===== config.mk =====
export PLATFORM = asap7
export DESIGN_NAME = bf_core_flat
export DESIGN_NICKNAME = d
export VERILOG_FILES = /design/src/rtl/bf_pkg.sv /design/src/rtl/bf_if.sv /design/src/rtl/bf_stack.sv /design/src/rtl/bf_core.sv /design/src/flat_wrapper.sv
export SDC_FILE = /design/constraint.sdc
export NUM_CORES = 2
export LEC_CHECK = 0
export BUFFER_PORTS_ARGS = -buffer_cell BUFx4_ASAP7_75t_R
export CORE_ASPECT_RATIO = 0.9
export CORE_MARGIN = 1
export CORE_UTILIZATION = 29
export CORNER = TC
export CTS_CLUSTER_SIZE = 40
export DETAILED_ROUTE_END_ITERATION = 7
export HOLD_SLACK_MARGIN = 10.0
export MAX_ROUTING_LAYER = M5
export PLACE_DENSITY = 0.51
export SLEW_MARGIN = 20
export SYNTH_ARGS = -nofsm -noshare
export SYNTH_HDL_FRONTEND = slang
export SYNTH_HIERARCHICAL = 1
export SYNTH_MINIMUM_KEEP_SIZE = 0
export SYNTH_SLANG_ARGS = --single-unit

===== constraint.sdc =====
# times in ps, capacitances in fF
create_clock -name clk -period 1240 [get_ports clk]
set_input_delay 186 -clock clk [delete_from_list [all_inputs] [get_ports clk]]
set_output_delay 186 -clock clk [all_outputs]
set_load 10 [all_outputs]

===== src/rtl/bf_pkg.sv =====
// Shared definitions for the bf interpreter core: opcodes, FSM states, error codes.
package bf_pkg;

  localparam logic [3:0] OP_HALT  = 4'd0;
  localparam logic [3:0] OP_INC   = 4'd1;
  localparam logic [3:0] OP_DEC   = 4'd2;
  localparam logic [3:0] OP_LEFT  = 4'd3;
  localparam logic [3:0] OP_RIGHT = 4'd4;
  localparam logic [3:0] OP_IN    = 4'd5;
  localparam logic [3:0] OP_OUT   = 4'd6;
  localparam logic [3:0] OP_OPEN  = 4'd7;
  localparam logic [3:0] OP_CLOSE = 4'd8;
  localparam logic [3:0] OP_NOP   = 4'd9;

  localparam logic [1:0] ERR_NONE      = 2'd0;
  localparam logic [1:0] ERR_OVERFLOW  = 2'd1;
  localparam logic [1:0] ERR_UNMATCHED = 2'd2;
  localparam logic [1:0] ERR_UNDERFLOW = 2'd3;

  typedef enum logic [2:0] {
    ST_IDLE     = 3'd0,
    ST_CLEAR    = 3'd1,
    ST_RUN      = 3'd2,
    ST_SKIP     = 3'd3,
    ST_IN_WAIT  = 3'd4,
    ST_OUT_WAIT = 3'd5,
    ST_HALT     = 3'd6,
    ST_ERR      = 3'd7
  } state_t;

  function automatic logic state_busy(input state_t s);
    return (s == ST_CLEAR) || (s == ST_RUN) || (s == ST_SKIP) ||
           (s == ST_IN_WAIT) || (s == ST_OUT_WAIT);
  endfunction

endpackage


===== src/rtl/bf_if.sv =====
// Host-facing bundle of the bf core: program loader, byte streams and status.
interface bf_if #(
  parameter int C = 8,
  parameter int M = 8,
  parameter int W = 8
);
  logic         prog_we;
  logic [C-1:0] prog_addr;
  logic [3:0]   prog_data;
  logic         start;
  logic [W-1:0] in_data;
  logic         in_valid;
  logic         in_ready;
  logic [W-1:0] out_data;
  logic         out_valid;
  logic         out_ready;
  logic         busy;
  logic         halted;
  logic         err;
  logic [1:0]   err_code;
  logic [C-1:0] pc;
  logic [M-1:0] ptr;

  modport master (
    output prog_we, prog_addr, prog_data, start, in_data, in_valid, out_ready,
    input  in_ready, out_data, out_valid, busy, halted, err, err_code, pc, ptr
  );

  modport slave (
    input  prog_we, prog_addr, prog_data, start, in_data, in_valid, out_ready,
    output in_ready, out_data, out_valid, busy, halted, err, err_code, pc, ptr
  );
endinterface


===== src/rtl/bf_stack.sv =====
// Bracket return-address LIFO; the top counter is one bit wider than the
// address so full/empty fall straight out of it.
module bf_stack #(
  parameter int S = 5,
  parameter int C = 8
) (
  input  logic         clk,
  input  logic         rst,
  input  logic         i_clr,
  input  logic         i_push,
  input  logic         i_pop,
  input  logic [C-1:0] i_data,
  output logic [C-1:0] o_data,
  output logic         o_full,
  output logic         o_empty
);

  logic [C-1:0] r_mem [2**S];
  logic [S:0]   r_top;
  logic [S:0]   w_top_m1;

  assign w_top_m1 = r_top - (S+1)'(1);
  assign o_full   = r_top[S];
  assign o_empty  = (r_top == '0);
  assign o_data   = r_mem[w_top_m1[S-1:0]];

  always_ff @(posedge clk or posedge rst) begin
    if (rst) begin
      r_top <= '0;
    end else if (i_clr) begin
      r_top <= '0;
    end else if (i_push && !o_full) begin
      r_top <= r_top + (S+1)'(1);
    end else if (i_pop && !o_empty) begin
      r_top <= w_top_m1;
    end else begin
      r_top <= r_top;
    end
  end

  always_ff @(posedge clk) begin
    if (i_push && !o_full) begin
      r_mem[r_top[S-1:0]] <= i_data;
    end
  end

endmodule


===== src/rtl/bf_core.sv =====
// Brainfuck-class interpreter: program RAM, cell RAM, bracket LIFO and a
// one-opcode-per-cycle FSM with valid/ready byte streams for ',' and '.'.
module bf_core
  import bf_pkg::*;
#(
  parameter int C = 8,
  parameter int M = 8,
  parameter int S = 5,
  parameter int W = 8
) (
  input logic clk,
  input logic rst,
  bf_if.slave bus
);

  localparam logic [C-1:0] PC_LAST  = {C{1'b1}};
  localparam logic [M-1:0] CLR_LAST = {M{1'b1}};

  logic [3:0]   r_prog  [2**C];
  logic [W-1:0] r_cells [2**M];

  state_t       r_state, w_state_nxt;
  logic [C-1:0] r_pc, w_pc_nxt, r_depth, w_depth_nxt;
  logic [M-1:0] r_ptr, w_ptr_nxt, r_clr, w_clr_nxt;
  logic [1:0]   r_err_code, w_err_code_nxt;
  logic [W-1:0] r_out_data, w_out_data_nxt;
  logic         r_out_valid, w_out_valid_nxt;
  logic         r_in_ready, r_busy, r_halted, r_err;

  logic [3:0]   w_op;
  logic [W-1:0] w_cell;
  logic         w_cell_we;
  logic [M-1:0] w_cell_addr;
  logic [W-1:0] w_cell_wdata;
  logic         w_adv, w_push, w_pop, w_stk_clr, w_full, w_empty, w_pc_last;
  logic [C-1:0] w_stk_data;

  assign w_op      = r_prog[r_pc];
  assign w_cell    = r_cells[r_ptr];
  assign w_pc_last = (r_pc == PC_LAST);

  bf_stack #(.S(S), .C(C)) u_stack (
    .clk     (clk),
    .rst     (rst),
    .i_clr   (w_stk_clr),
    .i_push  (w_push),
    .i_pop   (w_pop),
    .i_data  (r_pc),
    .o_data  (w_stk_data),
    .o_full  (w_full),
    .o_empty (w_empty)
  );

  always_ff @(posedge clk) begin
    if (bus.prog_we && (r_state == ST_IDLE)) begin
      r_prog[bus.prog_addr] <= bus.prog_data;
    end
    if (w_cell_we) begin
      r_cells[w_cell_addr] <= w_cell_wdata;
    end
  end

  always_comb begin
    w_state_nxt     = r_state;
    w_pc_nxt        = r_pc;
    w_ptr_nxt       = r_ptr;
    w_depth_nxt     = r_depth;
    w_clr_nxt       = r_clr;
    w_err_code_nxt  = r_err_code;
    w_out_data_nxt  = r_out_data;
    w_out_valid_nxt = r_out_valid;
    w_cell_we       = 1'b0;
    w_cell_addr     = r_ptr;
    w_cell_wdata    = w_cell;
    w_push          = 1'b0;
    w_pop           = 1'b0;
    w_stk_clr       = 1'b0;
    w_adv           = 1'b0;

    case (r_state)
      ST_IDLE, ST_HALT, ST_ERR: begin
        if (bus.start) begin
          w_state_nxt = ST_CLEAR;
          w_clr_nxt   = '0;
        end else begin
          w_state_nxt = r_state;
        end
      end
      ST_CLEAR: begin
        w_cell_we    = 1'b1;
        w_cell_addr  = r_clr;
        w_cell_wdata = '0;
        w_clr_nxt    = r_clr + M'(1);
        if (r_clr == CLR_LAST) begin
          w_state_nxt    = ST_RUN;
          w_pc_nxt       = '0;
          w_ptr_nxt      = '0;
          w_depth_nxt    = '0;
          w_err_code_nxt = ERR_NONE;
          w_stk_clr      = 1'b1;
        end else begin
          w_state_nxt = ST_CLEAR;
        end
      end
      ST_RUN: begin
        case (w_op)
          OP_HALT:  w_state_nxt = ST_HALT;
          OP_INC: begin
            w_cell_we    = 1'b1;
            w_cell_wdata = w_cell + W'(1);
            w_adv        = 1'b1;
          end
          OP_DEC: begin
            w_cell_we    = 1'b1;
            w_cell_wdata = w_cell - W'(1);
            w_adv        = 1'b1;
          end
          OP_LEFT: begin
            w_ptr_nxt = r_ptr - M'(1);
            w_adv     = 1'b1;
          end
          OP_RIGHT: begin
            w_ptr_nxt = r_ptr + M'(1);
            w_adv     = 1'b1;
          end
          OP_IN:    w_state_nxt = ST_IN_WAIT;
          OP_OUT: begin
            w_out_data_nxt  = w_cell;
            w_out_valid_nxt = 1'b1;
            w_state_nxt     = ST_OUT_WAIT;
          end
          OP_OPEN: begin
            // A zero-cell '[' on the last address has nowhere left to find its ']'.
            if (w_cell != '0) begin
              if (w_full) begin
                w_state_nxt    = ST_ERR;
                w_err_code_nxt = ERR_OVERFLOW;
              end else begin
                w_push = 1'b1;
                w_adv  = 1'b1;
              end
            end else if (w_pc_last) begin
              w_state_nxt    = ST_ERR;
              w_err_code_nxt = ERR_UNMATCHED;
            end else begin
              w_depth_nxt = C'(1);
              w_pc_nxt    = r_pc + C'(1);
              w_state_nxt = ST_SKIP;
            end
          end
          OP_CLOSE: begin
            if (w_empty) begin
              w_state_nxt    = ST_ERR;
              w_err_code_nxt = ERR_UNDERFLOW;
            end else begin
              w_pop    = 1'b1;
              w_pc_nxt = w_stk_data;
            end
          end
          default:  w_adv = 1'b1;
        endcase
      end
      ST_SKIP: begin
        if ((w_op == OP_CLOSE) && (r_depth == C'(1))) begin
          w_depth_nxt = '0;
          w_adv       = 1'b1;
        end else begin
          if (w_op == OP_OPEN) begin
            w_depth_nxt = r_depth + C'(1);
          end else if (w_op == OP_CLOSE) begin
            w_depth_nxt = r_depth - C'(1);
          end else begin
            w_depth_nxt = r_depth;
          end
          if (w_pc_last) begin
            w_state_nxt    = ST_ERR;
            w_err_code_nxt = ERR_UNMATCHED;
          end else begin
            w_pc_nxt = r_pc + C'(1);
          end
        end
      end
      ST_IN_WAIT: begin
        if (bus.in_valid) begin
          w_cell_we    = 1'b1;
          w_cell_wdata = bus.in_data;
          w_adv        = 1'b1;
        end else begin
          w_state_nxt = ST_IN_WAIT;
        end
      end
      ST_OUT_WAIT: begin
        if (bus.out_ready) begin
          w_out_valid_nxt = 1'b0;
          w_adv           = 1'b1;
        end else begin
          w_state_nxt = ST_OUT_WAIT;
        end
      end
      default:  w_state_nxt = ST_IDLE;
    endcase

    // Falling off the end of program memory halts with pc wrapped to 0.
    if (w_adv) begin
      w_pc_nxt    = r_pc + C'(1);
      w_state_nxt = w_pc_last ? ST_HALT : ST_RUN;
    end else begin
      w_pc_nxt = w_pc_nxt;
    end
  end

  always_ff @(posedge clk or posedge rst) begin
    if (rst) begin
      r_state     <= ST_IDLE;
      r_pc        <= '0;
      r_ptr       <= '0;
      r_depth     <= '0;
      r_clr       <= '0;
      r_err_code  <= ERR_NONE;
      r_out_data  <= '0;
      r_out_valid <= 1'b0;
      r_in_ready  <= 1'b0;
      r_busy      <= 1'b0;
      r_halted    <= 1'b0;
      r_err       <= 1'b0;
    end else begin
      r_state     <= w_state_nxt;
      r_pc        <= w_pc_nxt;
      r_ptr       <= w_ptr_nxt;
      r_depth     <= w_depth_nxt;
      r_clr       <= w_clr_nxt;
      r_err_code  <= w_err_code_nxt;
      r_out_data  <= w_out_data_nxt;
      r_out_valid <= w_out_valid_nxt;
      r_in_ready  <= (w_state_nxt == ST_IN_WAIT);
      r_busy      <= state_busy(w_state_nxt);
      r_halted    <= (w_state_nxt == ST_HALT);
      r_err       <= (w_state_nxt == ST_ERR);
    end
  end

  assign bus.in_ready  = r_in_ready;
  assign bus.out_data  = r_out_data;
  assign bus.out_valid = r_out_valid;
  assign bus.busy      = r_busy;
  assign bus.halted    = r_halted;
  assign bus.err       = r_err;
  assign bus.err_code  = r_err_code;
  assign bus.pc        = r_pc;
  assign bus.ptr       = r_ptr;

endmodule


===== src/flat_wrapper.sv =====
// flat-port wrapper written by rule: the top's interface ports become plain ports
module bf_core_flat import bf_pkg::*;
#(
  parameter int C = 8,
  parameter int M = 8,
  parameter int S = 5,
  parameter int W = 8
)
  (clk, rst, bus_prog_we, bus_prog_addr, bus_prog_data, bus_start, bus_in_data, bus_in_valid, bus_out_ready, bus_in_ready, bus_out_data, bus_out_valid, bus_busy, bus_halted, bus_err, bus_err_code, bus_pc, bus_ptr);
  bf_if #(.C(C), .M(M), .W(W)) bus_i ();
  input logic clk;
  input logic rst;
  input wire logic [$bits(bus_i.prog_we)-1:0] bus_prog_we;
  input wire logic [$bits(bus_i.prog_addr)-1:0] bus_prog_addr;
  input wire logic [$bits(bus_i.prog_data)-1:0] bus_prog_data;
  input wire logic [$bits(bus_i.start)-1:0] bus_start;
  input wire logic [$bits(bus_i.in_data)-1:0] bus_in_data;
  input wire logic [$bits(bus_i.in_valid)-1:0] bus_in_valid;
  input wire logic [$bits(bus_i.out_ready)-1:0] bus_out_ready;
  output wire logic [$bits(bus_i.in_ready)-1:0] bus_in_ready;
  output wire logic [$bits(bus_i.out_data)-1:0] bus_out_data;
  output wire logic [$bits(bus_i.out_valid)-1:0] bus_out_valid;
  output wire logic [$bits(bus_i.busy)-1:0] bus_busy;
  output wire logic [$bits(bus_i.halted)-1:0] bus_halted;
  output wire logic [$bits(bus_i.err)-1:0] bus_err;
  output wire logic [$bits(bus_i.err_code)-1:0] bus_err_code;
  output wire logic [$bits(bus_i.pc)-1:0] bus_pc;
  output wire logic [$bits(bus_i.ptr)-1:0] bus_ptr;
  assign bus_i.prog_we = bus_prog_we;
  assign bus_i.prog_addr = bus_prog_addr;
  assign bus_i.prog_data = bus_prog_data;
  assign bus_i.start = bus_start;
  assign bus_i.in_data = bus_in_data;
  assign bus_i.in_valid = bus_in_valid;
  assign bus_i.out_ready = bus_out_ready;
  assign bus_in_ready = bus_i.in_ready;
  assign bus_out_data = bus_i.out_data;
  assign bus_out_valid = bus_i.out_valid;
  assign bus_busy = bus_i.busy;
  assign bus_halted = bus_i.halted;
  assign bus_err = bus_i.err;
  assign bus_err_code = bus_i.err_code;
  assign bus_pc = bus_i.pc;
  assign bus_ptr = bus_i.ptr;
  bf_core #(.C(C), .M(M), .S(S), .W(W)) u_core (.clk(clk), .rst(rst), .bus(bus_i));
endmodule

== Yosys cells after proc, flatten, opt, wreduce, memory -nomap -nowiden ==
Memory sizes are Yosys's and may differ from the RTL's.
Cells that the tools add are included.

* Bits in registers: 56
* Memory bits (writable): 3328
* Memories kept: 3

{| class="wikitable"
|+ Memories
! name !! depth !! width !! read ports !! clocked after memory_dff !! write ports !! RTL line !! text
|-
| u_core.r_cells || 256 || 8 || 1 || 0 || 1 || bf_core.sv:20 || <nowiki>logic [W-1:0] r_cells [2**M];</nowiki>
|-
| u_core.r_prog || 256 || 4 || 1 || 0 || 1 || bf_core.sv:19 || <nowiki>logic [3:0] r_prog [2**C];</nowiki>
|-
| u_core.u_stack.r_mem || 32 || 8 || 1 || 0 || 1 || bf_stack.sv:18 || <nowiki>logic [C-1:0] r_mem [2**S];</nowiki>
|}

* Equality and inequality tests: 43
* Mux-type cells: 73
* Reductions and logical operators: 30
* Add/sub/neg operators: 10

{| class="wikitable"
|+ Operator list
! operator !! number
|-
| $mux W8 || 15
|-
| $pmux W8 S2 || 5
|-
| $pmux W8 S3 || 3
|-
| $add A8 B1 Y8 const B || 5
|-
| $mux W3 || 11
|-
| $eq A3 B3 Y1 const B || 8
|-
| $sub A8 B1 Y8 const B || 3
|-
| $mux W1 || 21
|-
| $mux W6 || 3
|-
| $pmux W3 S6 || 1
|-
| $reduce_and A6 Y1 || 3
|-
| $eq A4 B3 Y1 const B || 4
|-
| $eq A8 B8 Y1 const B || 2
|-
| $pmux W3 S5 || 1
|-
| $mux W2 || 7
|-
| $eq A3 B2 Y1 const B || 4
|-
| $ne A2 B2 Y1 const B || 6
|-
| $eq A4 B2 Y1 const B || 2
|-
| $eq A8 B1 Y1 const B || 1
|-
| $ne A4 B1 Y1 const B || 2
|-
| $ne A4 B3 Y1 const B || 2
|-
| $reduce_bool A8 Y1 || 1
|-
| $add A6 B1 Y6 const B || 1
|-
| $eq A3 B1 Y1 const B || 2
|-
| other kinds (27) || 43
|}

== Logic depth before layout (Yosys ltp) ==
* Depth in word-level cells: 11
* Gate-level depth with buffers: 25

== Modules after synthesis ==
Netlist, hierarchy kept.

{| class="wikitable"
|+ By module, submodules not included
! module !! area each (sq um) !! cells an instance !! seq. area each (sq um) !! times used
|-
| bf_core || 2227.357 || 17638 || 914.749 || 1
|-
| bf_stack || 186.959 || 1489 || 76.924 || 1
|}

== Worst setup path before layout ==
OpenSTA, ideal clock, no wires.

* Kind: register to register
* Start: reg u_core.r_ptr[0] (netlist: u_core/bus.ptr[0])
* End: mem u_core.u_stack.r_mem[13][6]
* Slack: 497.0 ps
* Clock period less this slack: 743.0 ps
* Cell stages (with the launch flop): 25
* Data required time: 1221.9 ps
* Path buffers: 9
* Data arrival time: 724.9 ps
* Library setup time: 18.1 ps
* Cell sequence: DFFASRHQNx1 > BUFx3 > INVx1 > BUFx3 > BUFx3 > BUFx2 > BUFx2 > BUFx3 > OA211x2 > OR4x1 > AO21x1 > AO31x2 > AND4x1 > NOR2x1 > AND5x1 > OR3x1 > INVx2 > NAND2x2 > BUFx6f > OR3x1 > OR4x1 > BUFx3 > BUFx6f > NAND2x1 > OA21x2

* Word-level cells in the longest chain between the ends: 8

{| class="wikitable"
|+ RTL lines
! element !! RTL line !! text
|-
| from (decl) || bf_core.sv:24 || <nowiki>logic [M-1:0] r_ptr, w_ptr_nxt, r_clr, w_clr_nxt;</nowiki>
|-
| from (signal assigned) || bf_core.sv:229 || <nowiki>r_ptr <= w_ptr_nxt;</nowiki>
|-
| $mem_v2 Z256 W8 || - ||
|-
| $reduce_bool A8 Y1 || bf_core.sv:134 || <nowiki>if (w_cell != '0) begin</nowiki>
|-
| $mux W1 || bf_core.sv:134 ||
|-
| $mux W1 || bf_core.sv:106 || <nowiki>case (w_op)</nowiki>
|-
| $mux W1 || bf_core.sv:80 || <nowiki>case (r_state)</nowiki>
|-
| named net u_core.w_push || bf_core.sv:35 || <nowiki>logic w_adv, w_push, w_pop, w_stk_clr, w_full, w_empty, w_pc_last;</nowiki>
|-
| $logic_and A1 B1 Y1 || bf_stack.sv:42 || <nowiki>if (i_push && !o_full) begin</nowiki>
|-
| $mux W1 || bf_stack.sv:42 ||
|-
| $mux W1 (not written as such) || bf_stack.sv:43 || <nowiki>r_mem[r_top[S-1:0]] <= i_data;</nowiki>
|-
| to (decl) || bf_stack.sv:18 ||
|}

The timed path passes the listed nets, and every way through them passes these cells.

== Final worst setup path ==
* Start: reg u_core.r_pc[1] (netlist: u_core/bus.pc[1])
* End: mem u_core.r_cells[34][4]

* Word-level cells in the longest chain between the ends: 7
* Elaborated cells between the ends (all ways): 10

{| class="wikitable"
|+ RTL lines
! element !! RTL line !! text
|-
| from (decl) || bf_core.sv:23 || <nowiki>logic [C-1:0] r_pc, w_pc_nxt, r_depth, w_depth_nxt;</nowiki>
|-
| from (signal assigned) || bf_core.sv:228 || <nowiki>r_pc <= w_pc_nxt;</nowiki>
|-
| $mem_v2 Z256 W4 * || - ||
|-
| $eq A4 B1 Y1 / $eq A4 B2 Y1 (equally long branches) || bf_core.sv:106 ||
|-
| $reduce_or A2 Y1 (no source line) || - ||
|-
| $mux W1 || bf_core.sv:106 ||
|-
| $pmux W1 S3 || bf_core.sv:80 ||
|-
| $mux W1 || bf_core.sv:58 || <nowiki>if (w_cell_we) begin</nowiki>
|-
| $mux W1 (not written as such) || bf_core.sv:59 || <nowiki>r_cells[w_cell_addr] <= w_cell_wdata;</nowiki>
|-
| to (decl) || bf_core.sv:20 ||
|}

Every way passes the cells marked *; elsewhere a longest branch is shown, timed or not.

==> load_flow_metrics.sql <==
INSERT INTO impl_metrics (metric_group, metric, value, unit) VALUES
('place', 'place_hpwl', '42200', 'um'),
('cells_and_area', 'post_route_cells_drive_above_1_share', '29.4', '%'),
('clocking', 'ctsHoldBuffers', '0', ''),
('clocking', 'h_tree_levels', '4', ''),
('clocking', 'cts.repair_timing.setup_buffer_count', '0', ''),
('floorplanning', 'die_height', '88.6', 'um'),
('setup_path', 'worst_r2r_path_depth', '16', ''),
('synthesis', 'synth-async-reset-ratio', '1.65', '%'),
('sta', 'post-route-period-util', '92.4', '%'),
('setup_path', 'crit_path_start', 'u_core/bus.pc[1]', ''),
('cells_and_area', 'flow.area_growth_from_synthesis', '2.40', '%'),
('clocking', 'clock_latency', '151', 'ps'),
('power_and_ir_drop', 'pwr_density_cell', '2610', 'mW/mm^2'),
('clocking', 'cts-resized-gates', '0', ''),
('clocking', 'cts-root-buf', 'BUFx24_ASAP7_75t_R', ''),
('cells_and_area', 'share_of_the_core_filled_with_cells', '29.8', '%'),
('floorplanning', 'initial_core_util', '29.1', '%'),
('route', 'route.final.wire_length', '69800', 'um'),
('setup_path', 'setup.worst_path.start_class', 'register', ''),
('setup_path', 'crit_slowest_cell', 'DFFASRHQNx1_ASAP7_75t_R', ''),
('synthesis', 'synthesis.area_per_instance', '0.126', 'um^2'),
('setup_path', 'cp_data_arrival_time', '1275', 'ps'),
('clocking', 'tritoncts_num_sinks', '3384', ''),
('cells_and_area', 'stdcell_count', '19200', ''),
('power_and_ir_drop', 'peakVddDrop', '1.67', 'mV'),
('route', 'routed-via-count', '169000', ''),
('clocking', 'cts_tree', 'built', ''),
('sta', 'min_period', '1145', 'ps'),
('route', 'detailroute.wirelength.m4', '6070', 'um'),
('sta', 'final_count_of_negative_setup_slack_endpoints', '0', ''),
('setup_path', 'reg2reg_slack', '95', 'ps'),
('floorplanning', 'coreArea', '0.00830', 'mm^2'),
('global_routing', 'grt_pass1_wl', '96600', 'um'),
('power_and_ir_drop', 'leakagePower', '2630', 'nW'),
('global_routing', 'overflow', '0', ''),
('cells_and_area', 'fillCellCount', '36200', ''),
('synthesis', 'ys_flop_type', 'DFFHQNx1_ASAP7_75t_R', ''),
('floorplanning', 'die-area', '0.00869', 'mm^2'),
('cells_and_area', 'ant_diodes', '0', ''),
('synthesis', 'post_synth_inst_count', '19100', ''),
('synthesis', 'synth_cell_type_count', '53', ''),
('setup_path', 'critPathMaxFanout', '83', ''),
('place', 'place_congestion', '0.620', ''),
('route', 'routed_via_density', '8.79', ''),
('route', 'drt-m2-wl', '30700', 'um'),
('setup_path', 'critPathCaptureType', 'register', ''),
('sta', 'finalClockSkew', '22.8', 'ps'),
('route', 'wl_per_cell', '3.63', 'um'),
('clocking', 'max-clock-path-buffers', '4', ''),
('setup_path', 'timing_worst_setup_path_type', 'reg -> reg', ''),
('setup_path', 'max_stage_delay', '121', 'ps'),
('place', 'placedCellCount', '18900', ''),
('floorplanning', 'placementRows', '320', ''),
('global_routing', 'largest_net_degree_at_the_start_of_global_routing', '194', ''),
('setup_path', 'r2r-start', 'u_core/bus.pc[1]', ''),
('route', 'topRoutingLayerUsed', 'M5', ''),
('setup_path', 'critical_path.endpoint', 'u_core/r_cells[34][4]', ''),
('sta', 'worst_slew_margin_rel', '6.34', '%'),
('global_routing', 'grt_use_total', '11.9', '%'),
('route', 'm3WireLength', '31900', 'um'),
('sta', 'max_slew.worst_pin.slew', '300', 'ps'),
('synthesis', 'synthesis.yosys.warnings', '34', ''),
('cells_and_area', 'num-nets-final', '18000', ''),
('setup_path', 'timing.critical_path.cells', 'INVx4, AND2x2, BUFx6f, OA211x2, OR4x1, AO32x1, OA221x2, OR4x1, NOR2x2, OA211x2, NOR2x2, BUFx6f, AO21x1, AO221x2, BUFx10, OA21x2', ''),
('cells_and_area', 'mostFrequentLayoutCells', 'NAND2x1_ASAP7_75t_R, DFFHQNx1_ASAP7_75t_R, OA21x2_ASAP7_75t_R', ''),
('sta', 'setup_total_negative_slack', '0', 'ps'),
('clocking', 'clk_pin_slew', '21', 'ps'),
('synthesis', 'area_of_the_mapped_netlist', '0.00241', 'mm^2'),
('status', 'run_status', 'finished clean', ''),
('synthesis', 'postSynthRegisterBits', '3384', ''),
('route', 'detailedRoute.firstIterationViolations', '3735', '');
## cell type report
| cell class | count | area share, % |
|---|---|---|
| clock buffers | 321 | 4.41 |
| clock inverters | 42 | 0.224 |
| inverters | 1112 | 1.99 |
| multi-input cells | 12800 | 50.0 |
| flip-flops and latches | 3384 | 40.1 |
| well taps | 1123 | 1.32 |
| tie cells | 56 | 0.0991 |
| repair buffers | 362 | 1.81 |
## layer usage
layer / vias up / track usage [%]
M1: 61800 / -
M2: 98200 / 23.6
M3: 8499 / 17.7
M4: 628 / 2.17
M5: 0 / 1.02
M6: 0 / -
M7: - / -
## cell usage after synthesis (all sizes together) (4+ instances only)
| cell | instances | share of area, % |
|---|---|---|
| XNOR2 | 22 | 0.15 |
| NAND2 | 3886 | 14 |
| BUF | 1780 | 5.7 |
| OA211 | 1416 | 6.8 |
| OA31 | 5 | 0.045 |
| DFFHQN | 3328 | 40 |
| OAI21 | 94 | 0.45 |
| AND4 | 51 | 0.22 |
| AO33 | 164 | 0.99 |
| NAND3 | 4 | 0.027 |
| INV | 1112 | 2.0 |
| NOR3 | 9 | 0.065 |
| AO31 | 5 | 0.048 |
| AOI221 | 4 | 0.034 |
| AND2 | 398 | 1.4 |
| AO222 | 10 | 0.072 |
| AO22 | 15 | 0.084 |
| DFFASRHQN | 56 | 0.88 |
| AO32 | 34 | 0.16 |
| OAI22 | 31 | 0.19 |
| OR3 | 767 | 2.8 |
| OR5 | 40 | 0.19 |
| OA22 | 4 | 0.024 |
| AOI21 | 74 | 0.36 |
| OA21 | 2098 | 8.9 |
| AND3 | 232 | 0.84 |
| AOI211 | 70 | 0.51 |
| OR4 | 178 | 0.75 |
| AO221 | 49 | 0.30 |
| AND5 | 7 | 0.034 |
| NOR2 | 1203 | 4.4 |
| OA221 | 7 | 0.068 |
| OR2 | 421 | 1.5 |
| AO21 | 1523 | 5.5 |
| OA33 | 16 | 0.097 |
## how the worst min path moves through the flow
stage | startpoint | to | slack, ps
floorplan | u_core/r_cells[214][0] | u_core/r_cells[214][0] | 51
global placement | u_core/r_cells[62][1] | u_core/r_cells[62][1] | 53
detailed placement | u_core/r_cells[50][1] | u_core/r_cells[50][1] | 53
CTS | rst | u_core/bus.pc[6] | 26
global route | rst | u_core/r_depth[4] | 46
finish | u_core/r_cells[50][1] | u_core/r_cells[50][1] | 53
## report_power, final
| part | internal [mW] | switching, mW |
|---|---|---|
| Sequential | 3.20 | 0 |
| Combinational | 0.00504 | 0.0314 |
| Clock | 1.97 | 1.25 |
| Total | 5.18 | 1.28 |
## stage by stage
step | power, mW | area, um^2 | worst slack, ps
2_1_floorplan | 3.34 | 2420 | 497
3_3_place_gp | 3.35 | 2350 | 177
3_5_place_dp | 3.35 | 2350 | 170
4_1_cts | 6.49 | 2470 | 150
5_1_grt | 6.57 | 2470 | 77.9
6_report | 6.46 | 2470 | 94.5
## logic make-up after synthesis
kind of cell / after synthesis / share of synthesized area [%]
XOR/XNOR: 25 / 0.167
adder cells (fa/ha/maj): 3 / 0.0254
flip-flops: 3384 / 41.1
AO/OA/AOI/OAI: 5625 / 24.7
buffers and inverters: 2892 / 7.70
AND/OR/NAND/NOR: 7196 / 26.3
other: 2 / 0.00362
## worst max-delay path, delay by kind of cell, from the launching register on
| kind | cells | cell delay (ps) |
|---|---|---|
| AOI/OAI and AO/OA | 7 | 338 |
| buffers and inverters | 4 | 220 |
| DFF | 1 | 121 |
| and+or+nand+nor | 5 | 304 |
## flip-flops by register name, summed over array words and instances, names as in the netlist, 2 cells and up
signal and flops:
u_core/r_cells 2048, u_core/r_prog 1024, u_core/u_stack/r_mem 256, u_core/bus.out_data 8, u_core/bus.pc 8, u_core/bus.ptr 8, u_core/r_clr 8, u_core/r_depth 8
u_core/u_stack/r_top 6, u_core/r_state 3, u_core/bus.err_code 2
Note: power is estimated with default switching activity, not from simulation.
